$ cat src/rtl/dpd_adapt_ctrl.sv
// DPD LMS adaptation sequencer: bursts dpd_adapt, lets the loop settle, averages
// err_fit_mag, and repeats until the average meets err_thr or the budget runs out.
//
// state    | meaning
// S_IDLE   | waiting for start
// S_ADAPT  | dpd_adapt high, ADAPT_LEN cycles
// S_SETTLE | dpd_adapt low, SETTLE_LEN cycles
// S_MEAS   | accumulate err_fit_mag, 2^MEAS_LOG2 cycles
// S_EVAL   | bump iter, decide converge / retry / give up
// S_DONE   | one-cycle done pulse
module dpd_adapt_ctrl #(
  parameter int W          = 20,
  parameter int ADAPT_LEN  = 1024,
  parameter int SETTLE_LEN = 64,
  parameter int MEAS_LOG2  = 6,
  parameter int MAX_ITER   = 8
) (
  input  logic         clk,
  input  logic         rst,
  input  logic         start,
  input  logic         abort,
  input  logic [W-1:0] err_thr,
  input  logic [W-1:0] err_fit_mag,
  output logic         dpd_adapt,
  output logic         busy,
  output logic         done,
  output logic         converged,
  output logic [3:0]   iter,
  output logic [W-1:0] err_avg,
  output logic         err_avg_vld
);

  localparam int MEAS_LEN = 1 << MEAS_LOG2;
  localparam int LEN_AB   = (ADAPT_LEN > SETTLE_LEN) ? ADAPT_LEN : SETTLE_LEN;
  localparam int LEN_MAX  = (LEN_AB > MEAS_LEN) ? LEN_AB : MEAS_LEN;
  localparam int CW       = (LEN_MAX > 2) ? $clog2(LEN_MAX) : 1;
  localparam int AW       = W + MEAS_LOG2;

  typedef enum logic [2:0] {
    S_IDLE, S_ADAPT, S_SETTLE, S_MEAS, S_EVAL, S_DONE
  } state_t;

  state_t         state, state_nxt;
  logic [CW-1:0]  cnt, cnt_nxt;
  logic [AW-1:0]  acc;
  logic [AW-1:0]  acc_sum;
  logic [W-1:0]   thr_q;
  logic [3:0]     iter_inc;
  logic           accept;
  logic           abort_run;
  logic           meets_thr;

  assign acc_sum   = acc + AW'(err_fit_mag);
  assign iter_inc  = iter + 4'd1;
  assign accept    = (state == S_IDLE) && start && !abort;
  assign abort_run = (state != S_IDLE) && abort;
  assign meets_thr = (err_avg <= thr_q);

  // Phase timers are down-counters reloaded on every phase entry, so they never wrap.
  always_comb begin
    state_nxt = state;
    cnt_nxt   = cnt;
    case (state)
      S_IDLE: begin
        if (accept) begin
          state_nxt = S_ADAPT;
          cnt_nxt   = CW'(ADAPT_LEN - 1);
        end
      end
      S_ADAPT: begin
        if (cnt == '0) begin
          state_nxt = S_SETTLE;
          cnt_nxt   = CW'(SETTLE_LEN - 1);
        end else begin
          cnt_nxt = cnt - 1'b1;
        end
      end
      S_SETTLE: begin
        if (cnt == '0) begin
          state_nxt = S_MEAS;
          cnt_nxt   = CW'(MEAS_LEN - 1);
        end else begin
          cnt_nxt = cnt - 1'b1;
        end
      end
      S_MEAS: begin
        if (cnt == '0) begin
          state_nxt = S_EVAL;
        end else begin
          cnt_nxt = cnt - 1'b1;
        end
      end
      S_EVAL: begin
        if (meets_thr || (iter_inc == 4'(MAX_ITER))) begin
          state_nxt = S_DONE;
        end else begin
          state_nxt = S_ADAPT;
          cnt_nxt   = CW'(ADAPT_LEN - 1);
        end
      end
      S_DONE:  state_nxt = S_IDLE;
      default: state_nxt = S_IDLE;
    endcase
    if (abort_run) begin
      state_nxt = S_IDLE;
    end
  end

  always_ff @(posedge clk or posedge rst) begin
    if (rst) begin
      state       <= S_IDLE;
      cnt         <= '0;
      acc         <= '0;
      thr_q       <= '0;
      dpd_adapt   <= 1'b0;
      busy        <= 1'b0;
      done        <= 1'b0;
      converged   <= 1'b0;
      iter        <= '0;
      err_avg     <= '0;
      err_avg_vld <= 1'b0;
    end else begin
      state       <= state_nxt;
      cnt         <= cnt_nxt;
      dpd_adapt   <= (state_nxt == S_ADAPT);
      busy        <= (state_nxt != S_IDLE);
      done        <= (state_nxt == S_DONE);
      err_avg_vld <= (state == S_MEAS) && (state_nxt == S_EVAL);

      if (accept) begin
        thr_q     <= err_thr;
        iter      <= '0;
        converged <= 1'b0;
        err_avg   <= '0;
      end

      if (state == S_SETTLE) begin
        acc <= '0;
      end

      if (state == S_MEAS) begin
        acc <= acc_sum;
        if (state_nxt == S_EVAL) begin
          err_avg <= W'(acc_sum >> MEAS_LOG2);
        end
      end

      if ((state == S_EVAL) && !abort) begin
        iter      <= iter_inc;
        converged <= meets_thr;
      end

      if (abort_run) begin
        converged <= 1'b0;
      end
    end
  end

endmodule

$ cat config.mk
export PLATFORM = ihp-sg13g2
export DESIGN_NAME = dpd_adapt_ctrl
export DESIGN_NICKNAME = d
export VERILOG_FILES = /design/src/rtl/dpd_adapt_ctrl.sv
export SDC_FILE = /design/constraint.sdc
export NUM_CORES = 1
export LEC_CHECK = 0
export BUFFER_PORTS_ARGS = -buffer_cell sg13g2_buf_4
export CORE_MARGIN = 20
export CORE_UTILIZATION = 50
export CTS_CLUSTER_DIAMETER = 40
export DETAILED_ROUTE_END_ITERATION = 8
export HOLD_SLACK_MARGIN = 0.03
export PLACE_DENSITY_LB_ADDON = 0.3
export SYNTH_ARGS = -nofsm -noshare
export SYNTH_HDL_FRONTEND = slang
export SYNTH_SLANG_ARGS = --single-unit
$ cat constraint.sdc
create_clock -name clk -period 3.4 [get_ports clk]
set_clock_uncertainty 0.15 [all_clocks]
set_input_delay 0.68 -clock clk [delete_from_list [all_inputs] [get_ports clk]]
set_output_delay 0.68 -clock clk [all_outputs]
set_load 0.005 [all_outputs]
==> results.md, run 1 <==
- Critical path launch point type: input pin
- Starting Density: 0.516
- Worst-Skew Late Latency: 300 ps
- R2R Path End: acc[17]
- Setup slack at placement: between 150 and 200 ps
- Initial drt markers: 276
- Setup slack, reg-to-reg: around 640 ps
- Slew Limit Headroom: 0.837
- Clk sinks: 88
- Setup_tns: 0 ps
- I/O Buffers: 72
- Die Width: 184 um
- Final setup fails: 0
- Worst-margin pin slew: 408 ps
- Drt wl/cell: between 20 and 30 um
- Core Box Area: 20,100 um2
- Clk slew on worst S/H paths: 30 ps
- Post-DP HPWL: 15.4 mm
- Die Ht: 184 um
- Vias/cell: 6.53
- Reg2reg start: acc[0]
- Worst Setup EP: acc[17]
- Drt first pass iters: 5
- Clk buf depth: 2
- Synth-to-layout area growth: 15.2%
- Post-cts resize count: 0
- Fill cells: 1,066
- RSZ-0062 raised after global routing: no
- Max Cap Viol: 0
- Status: finished with violations
- CP Launch Point: err_fit_mag[0]
- Worst r2r path cells: 13
- Fraction of layout cells with a size suffix above 1: 0.135
- Hold Crit Depth: 2
- Tap Cells: 0
- CTS buffer count: 17
- Critical path arrival: between 2000 and 3000 ps
- Xor and xnor area share after synthesis: 0.0726
- Max-slew violation count: 0
- Cell variety after synth: 36
- DRC Markers: 0
- Crit Path Category: in -> reg
- Row cnt: 37
- WP data required: 3420 ps
- Post-synthesis sequential area ratio: 0.415
- Via count: 5,070
- DRT antenna net count: 0
- First-pass GRT wire length: 31.2 mm
- Failing checks: max-fanout violations
- Mux cell area share after synthesis: 0.0401
- Hold WC Path Type: reg -> reg
- Antenna violations before repair: 0
- Gate Count Post-Synth: 691
- Worst Setup Slack, final: 440 ps
- H-tree depth: 4
- Largest family of logic cells by synthesized area: simple AND/OR/NAND/NOR gates
- Synth Register Bits: 88
- CTS tree: done
- Post-synthesis simple-gate area fraction: 0.220
- IO Count: 73
- GRT Total Usage: 0.0785
- Cts hold-fix bufs: 0
- Syn Area/Cell: 15.0 um2
- Largest net degree at the start of global routing: 17
- Total congestion overflow: 0
- Highest clock rate: 338 MHz
- Final Wtd Congestion: 0.499
- Tmin final: about 3000 ps
- Worst Path Max Fanout: 6
- Vias in the first global route: a little under 5,000
- Max-fanout violation count: 1
- Die area: approximately 34,000 um2
- Pleak: 0.591 uW
- Final Hold Vio Count: 0
- Final net count: 814
- Post-Route WL: 19.6 mm
- Ys Warns: 1
- Cell Area, Synth: 10,400 um2
- Synthesized Nets: 735
- Critical Path Sink Type: flop
- Post-synthesis compound-gate area fraction: 0.173
- CTS root buffer: buf_8
- Setup Buffers After CTS: 0
- VDD IR-drop max: 2800 uV
- Fin crit share: 0.871
- Pwr Density: 239 nW/um2
- ANT cells: 0
through the flow:
step,area (um2),power [uW],hold slack (ps),std cells,utilization
after global routing,12000,2960,167,776,0.595
after floorplan,10400,1760,118,691,-
after global placement,11200,1820,131,751,0.555
after CTS,12000,2880,150,776,0.595
final,12000,2870,142,776,0.595
after detailed placement,11200,1840,140,751,0.555
routing by layer:
metal | wire length [um] | up-vias | track usage
Metal1 | - | 2609 | -
Metal2 | 10100 | 2316 | 0.196
Metal3 | 8870 | 145 | 0.124
Metal4 | 636 | 0 | 0.00240
Metal5 | 0 | - | 0
synthesized netlist by cell type, drive strengths merged:
library cell / number / area, um2
xnor2: 32 / 464
nor3: 33 / 328
nor4: 10 / 131
a21o: 37 / 472
inv: 46 / 256
and2: 8 / 72.6
nor2b: 10 / 90.7
nand4: 10 / 109
a21oi: 24 / 218
or4: 4 / 58.1
dfrbpq: 88 / 4310
nor2: 45 / 334
or3: 3 / 38.1
a221oi: 9 / 131
and4: 1 / 14.5
buf: 55 / 568
o21ai: 84 / 762
xor2: 20 / 290
mux2: 23 / 417
or2: 20 / 185
nand3b: 1 / 12.7
nand3: 37 / 336
nand2: 43 / 312
nand2b: 24 / 218
a22oi: 20 / 217
and3: 4 / 50.8
power by group:
part           switching [uW]  total, uW  internal [uW]
combinational             151        294            143
clock                     330       1040            711
sequential               52.2       1530           1480
worst min path at each step:
stage / slack (ps) / endpoint / from
after global placement: 130 / cnt[7] / cnt[7]
final: 140 / cnt[7] / cnt[7]
after global routing: 170 / cnt[7] / cnt[7]
after floorplan: 120 / cnt[7] / cnt[7]
after detailed placement: 140 / cnt[7] / cnt[7]
after CTS: 150 / cnt[7] / cnt[7]
registers in the layout, indices dropped and copies added (netlist names):
register / cells
dpd_adapt: 1
iter: 4
converged: 1
done: 1
thr_q: 20
err_avg_vld: 1
busy: 1
err_avg: 20
cnt: 10
state: 3
acc: 26
layout make-up:
cell class | instances | area (um2) | share of cell area
clock buffer | 17 | 749 | 0.0625
clock inverter | 8 | 43.5 | 0.00363
inverter | 46 | 256 | 0.0214
multi-input combinational | 502 | 5260 | 0.439
sequential | 88 | 4310 | 0.360
timing repair buffer | 115 | 1360 | 0.113
critical path: stages:
cell and delay, ps:
buf_4 70, and2_1 130, a221oi_1 90, a21oi_1 160
nand3_1 130, and3_2 130, a221oi_1 280, nor3_2 160
o21ai_1 300, nor4_1 150, or4_1 240, or2_1 170
a221oi_1 180, o21ai_1 100
cell usage in the layout (no fill, tap or decap), types with 16 or more instances in the layout:
cell type,n
a21oi_1,24
inv_1,51
nand3_1,37
o21ai_1,84
buf_4,72
a22oi_1,20
or2_1,18
nor2_1,43
mux2_1,23
dfrbpq_1,88
buf_16,16
nand2_1,43
xor2_1,20
buf_1,42
nand2b_1,24
xnor2_1,32
nor3_1,29
a21o_1,36
logic make-up after synthesis:
group,Yosys count
simple gates,253
compound gates,174
buf+inv,101
flops,88
xor+xnor,52
mux,23
(Power assumes the default switching activity.)
==> run 2, diff against run 1 <==
CORE_UTILIZATION = 35   (was 50)
==> results.md, run 2 (synthesis results as in run 1) <==
- Hold_sp: cnt[7] (unchanged)
- Pleak: 1.11 uW (was 0.591 uW)
- Pwr Density: 240 nW/um2 (was 239 nW/um2)
- Row cnt: 44 (was 37)
- Vias/cell: 6.45 (was 6.53)
- Cts hold-fix bufs: 0 (unchanged)
- WHS Endpoint: cnt[7] (unchanged)
- Hold WC Path Type: reg -> reg (unchanged)
- I/O Buffers: 72 (unchanged)
- CTS root buffer: buf_8 (unchanged)
- Max-fanout violation count: 1 (unchanged)
- Final Hold Vio Count: 0 (unchanged)
- Post-DP HPWL: 15.9 mm (was 15.4 mm)
- Fin crit share: 0.859 (was 0.871)
- Worst Path Max Fanout: 6 (unchanged)
- DRC Markers: 0 (unchanged)
- VDD IR-drop max: 3130 uV (was 2800 uV)
- Max reg flops: 26 (unchanged)
- Starting Density: 0.364 (was 0.516)
- Critical Path Sink Type: flop (unchanged)
- Worst-Skew Late Latency: 300 ps (about the same)
- Core Box Area: 28,600 um2 (was 20,100 um2)
- First-pass GRT wire length: 31.9 mm (was 31.2 mm)
- Final Util: 0.419 (was 0.595)
- Post-cts resize count: 0 (unchanged)
- Via count: 5,011 (was 5,070)
- Tmin final: 2920 ps (was 2960 ps)
- RSZ-0062 raised after global routing: no (unchanged)
- Failing checks: max-fanout violations (unchanged)
- Critical path arrival: 2950 ps (was 2980 ps)
- Reg2reg start: acc[9] (was acc[0])
- ANT cells: 0 (unchanged)
- Crit Path Category: in -> reg (unchanged)
- Initial drt markers: 208 (was 276)
- Total congestion overflow: 0 (unchanged)
- CTS tree: done (unchanged)
- Post-Route WL: 20.2 mm (was 19.6 mm)
- Drt wl/cell: 25.9 um (was 25.2 um)
- Die area: 45,100 um2 (was 33,900 um2)
- GRT Total Usage: 0.0600 (was 0.0785)
- Antenna violations before repair: 0 (unchanged)
- Final net count: 815 (was 814)
- Commonest cells after routing, fill and taps aside: dfrbpq_1, o21ai_1, buf_4, inv_1 (unchanged)
- Clk buf depth: 2 (unchanged)
- Status: finished with violations (unchanged)
- Clk slew on worst S/H paths: 30 ps (about the same)
- Final setup fails: 0 (unchanged)
- Gr busiest metal: Metal2 (unchanged)
- CTS buffer count: 17 (unchanged)
- H-tree depth: 4 (unchanged)
- Biggest regs: acc (26), err_avg (20), thr_q (20) (unchanged)
- Setup slack, reg-to-reg: 660 ps (was 640 ps)
- Vias in the first global route: 4,905 (was 4,971)
- Largest Register: acc (unchanged)
- Clk sinks: 88 (unchanged)
- GR Layer Usage Metal3: 0.100 (was 0.124)
- Hold Crit Depth: 2 (unchanged)
- Fraction of layout cells with a size suffix above 1: 0.135 (about the same)
- Max Cap Viol: 0 (unchanged)
- Drt first pass iters: 4 (was 5)
- Worst r2r path cells: 13 (unchanged)
- R2R Path End: acc[16] (was acc[17])
- WP data required: 3430 ps (was 3420 ps)
- GRT Metal4 Usage: 0.000689 (was 0.00240)
- Setup_tns: 0 ps (unchanged)
- Highest clock rate: 343 MHz (was 338 MHz)
- Worst-margin pin slew: 435 ps (was 408 ps)
- Slew Limit Headroom: 0.827 (was 0.837)
- Largest net degree at the start of global routing: 17 (unchanged)
- Tap Cells: 0 (unchanged)
- IO Count: 73 (unchanged)
- Final Wtd Congestion: 0.505 (was 0.499)
- DRT antenna net count: 0 (unchanged)
- Die Width: 212 um (was 184 um)
- Commonest non-fill, non-tap cell in the layout: dfrbpq_1 (unchanged)
- Synth-to-layout area growth: 15.3% (was 15.2%)
- Die Ht: 212 um (was 184 um)
- Setup Buffers After CTS: 0 (unchanged)
- Metal2 usage: 0.144 (was 0.196)
- Max-slew violation count: 0 (unchanged)
- Critical path launch point type: input pin (unchanged)
-- run 2: changes by cell type in the layout (fill, tap and decap cells not counted), sizes merged --
cell  delta
buf      +1
-- run 2: cell type report --
cell class / instances / area [um2]
clock inverters: 8 / 43.5
repair buffers: 116 / 1370
inverters: 46 / 256
clock buffers: 17 / 749
flip-flops and latches: 88 / 4310
fillers: 1746 / 16600
multi-input cells: 502 / 5260
-- run 2: stage by stage --
stage,std cells,power [uW],hold WS (ps),area (um2),setup slack (ps)
final,777,2870,146,12000,480
after global routing,777,2970,172,12000,325
after CTS,777,2890,153,12000,517
after detailed placement,752,1840,144,11200,202
after global placement,752,1830,134,11200,341
after floorplan,691,1760,118,10400,698
-- run 2: how the worst max path moves through the flow --
stage / endpoint / slack (ps) / from
after floorplan: err_avg[11] / 700 / err_fit_mag[9]
after global placement: err_avg[11] / 340 / err_fit_mag[0]
after detailed placement: acc[16] / 200 / err_fit_mag[0]
after CTS: acc[16] / 520 / err_fit_mag[0]
after global routing: acc[16] / 320 / err_fit_mag[0]
final: acc[16] / 480 / err_fit_mag[0]
-- run 2: worst max-delay path, stage by stage --
cell and delay, ps:
buf_4 70, and2_1 130, a221oi_1 100, a21oi_1 150, nand3_1 140, and3_2 150, a221oi_1 290, nor3_2 160
o21ai_1 280, nor3_2 130, a221oi_1 260, xnor2_1 160, a21o_1 140, a21o_1 100
-- run 2: layer usage --
layer	vias up	wire length (um)
Metal5	-	0
Metal4	0	685
Metal3	135	9400
Metal2	2264	10100
Metal1	2612	-
-- run 2: where the power goes --
group	total, uW	internal, uW	switching (uW)
Sequential	1530	1480	52.8
Combinational	293	143	150
Clock	1050	711	334
Total	2870	2340	537
==> run 3, diff against run 2 <==
==> constraint.sdc (replaced) <==
create_clock -name clk -period 3.4 [get_ports clk]
set_clock_uncertainty 0.15 [all_clocks]
set_input_delay 0.85 -clock clk [delete_from_list [all_inputs] [get_ports clk]]
set_output_delay 0.85 -clock clk [all_outputs]
set_load 0.005 [all_outputs]
==> results.md, run 3 (synthesis results as in run 1) <==
- Status: finished with violations (unchanged)
- Failing checks: max-fanout violations (unchanged)
- Post-DP HPWL: 16.5 mm (was 15.9 mm)
- ANT cells: 0 (unchanged)
- Critical path launch point type: input pin (unchanged)
- GRT Total Usage: 0.0615 (was 0.0600)
- Total congestion overflow: 0 (unchanged)
- Max-slew violation count: 0 (unchanged)
- Largest Register: acc (unchanged)
- Worst Path Max Fanout: 6 (unchanged)
- Max-fanout violation count: 1 (unchanged)
- Hold WC Path Type: reg -> reg (unchanged)
- Clk slew on worst S/H paths: 30 ps (about the same)
- R2R Path End: acc[16] (unchanged)
- Core Box Area: 28,600 um2 (unchanged)
- Antenna violations before repair: 0 (unchanged)
- Commonest cells after routing, fill and taps aside: dfrbpq_1, o21ai_1, buf_4, inv_1 (unchanged)
- Crit Path Category: in -> reg (unchanged)
- Fill cells: 1,736 (was 1,746)
- Post-cts resize count: 0 (unchanged)
- Worst r2r path cells: 13 (unchanged)
- Setup Buffers After CTS: 0 (unchanged)
- Largest net degree at the start of global routing: 17 (unchanged)
- Die area: 45,100 um2 (unchanged)
- Starting Density: 0.364 (unchanged)
- Pwr Density: 240 nW/um2 (about the same)
- Worst path cell trace: buf_4 > xor2_1 > nand4_1 > nor2_1 > nand3_1 > and3_2 > a221oi_1 > nor3_2 > o21ai_1 > nor3_2 > a221oi_1 > xnor2_1 > a21o_1 > a21o_1 (was buf_4 > and2_1 > a221oi_1 > a21oi_1 > nand3_1 > and3_2 > a221oi_1 > nor3_2 > o21ai_1 > nor3_2 > a221oi_1 > xnor2_1 > a21o_1 > a21o_1)
- Hold Crit Depth: 2 (unchanged)
- CP max stage delay: 290 ps (about the same)
- WP data required: 3440 ps (was 3430 ps)
- RSZ-0062 raised after global routing: no (unchanged)
- DRT antenna net count: 0 (unchanged)
- Worst-Skew Late Latency: 300 ps (about the same)
- Buf+Inv Stages, Crit Path: 1 (unchanged)
- CTS tree: done (unchanged)
- Critical path's slowest cell: o21ai_1 (was a221oi_1)
- Drt wl/cell: 26.6 um (was 25.9 um)
- Biggest regs: acc (26), err_avg (20), thr_q (20) (unchanged)
- Tmin final: 3080 ps (was 2920 ps)
- Cts hold-fix bufs: 0 (unchanged)
- Clk buf depth: 2 (unchanged)
- Hold_sp: cnt[7] (unchanged)
- Row cnt: 44 (unchanged)
- I/O Buffers: 72 (unchanged)
- Clk sinks: 88 (unchanged)
- Setup_tns: 0 ps (unchanged)
- Pleak: 1.12 uW (was 1.11 uW)
- Fin crit share: 0.907 (was 0.859)
- Vias in the first global route: 4,974 (was 4,905)
- Worst-margin pin slew: 414 ps (was 435 ps)
- IO Count: 73 (unchanged)
- Setup slack, reg-to-reg: 620 ps (was 660 ps)
- Fraction of layout cells with a size suffix above 1: 0.134 (was 0.135)
- Slew Limit Headroom: 0.835 (was 0.827)
- Via count: 5,052 (was 5,011)
- Commonest non-fill, non-tap cell in the layout: dfrbpq_1 (unchanged)
- CTS root buffer: buf_8 (unchanged)
- Reg2reg start: acc[8] (was acc[9])
- Highest clock rate: 324 MHz (was 343 MHz)
- Critical Path Sink Type: flop (unchanged)
- DRC Markers: 0 (unchanged)
- Final Wtd Congestion: 0.505 (about the same)
- Final Util: 0.419 (about the same)
- Final setup fails: 0 (unchanged)
- Critical path arrival: 3120 ps (was 2950 ps)
- Crit path max-delay family: compound AO/OA/AOI/OAI gates (unchanged)
- Vias/cell: 6.51 (was 6.45)
- Die Ht: 212 um (unchanged)
- CTS buffer count: 17 (unchanged)
- Max reg flops: 26 (unchanged)
- Hold WS: 149 ps (was 146 ps)
- WHS Endpoint: cnt[7] (unchanged)
- H-tree depth: 4 (unchanged)
- Initial drt markers: 251 (was 208)
- VDD IR-drop max: 1910 uV (was 3130 uV)
- Drt first pass iters: 4 (unchanged)
- Final net count: 814 (was 815)
- Post-Route WL: 20.6 mm (was 20.2 mm)
- First-pass GRT wire length: 32.2 mm (was 31.9 mm)
- Synth-to-layout area growth: 15.2% (was 15.3%)
- Tap Cells: 0 (unchanged)
- Max Cap Viol: 0 (unchanged)
- Die Width: 212 um (unchanged)
- Final Hold Vio Count: 0 (unchanged)
==> run 3: area by class of cell <==
class                      instances  area, um2  share of cell area
inverter                          46        256              0.0214
timing repair buffer             115       1360               0.113
multi-input combinational        502       5260               0.439
clock buffer                      17        749              0.0626
clock inverter                     8       43.5             0.00364
sequential                        88       4310               0.360
==> run 3: report_power, final <==
part	internal [uW]	switching, uW	total, uW
Combinational	143	152	295
Sequential	1480	52.8	1530
Clock	711	335	1050
==> run 3: tightest hold or removal path: stages, from the launching register on <==
cell,delay (ps)
dfrbpq_1,170
o21ai_1,40
o21ai_1,50
==> run 3: how the worst max path moves through the flow <==
stage,slack (ps),cells after the start,endpoint,start
6_report,320,14,acc[16],err_fit_mag[6]
5_1_grt,170,14,acc[16],err_fit_mag[9]
4_1_cts,370,14,acc[16],err_fit_mag[6]
3_5_place_dp,50,14,acc[16],err_fit_mag[6]
3_3_place_gp,170,14,err_avg[11],err_fit_mag[0]
2_1_floorplan,530,17,err_avg[11],err_fit_mag[9]
==> run 3: per-stage QoR <==
step,total power (uW),setup WS [ps],std cells,cell area (um2)
2_1_floorplan,1760,528,691,10400
5_1_grt,2960,168,776,12000
3_5_place_dp,1840,54.7,751,11200
6_report,2880,317,776,12000
3_3_place_gp,1820,167,751,11200
4_1_cts,2890,366,776,12000
==> run 3: layer usage <==
metal	share of wire	wire, um	vias up	GRT usage
Metal3	0.45	9310	147	0.0988
Metal5	0.00053	11	-	0
Metal2	0.51	10600	2293	0.151
Metal4	0.037	767	2	0.00207
Metal1	-	-	2610	-
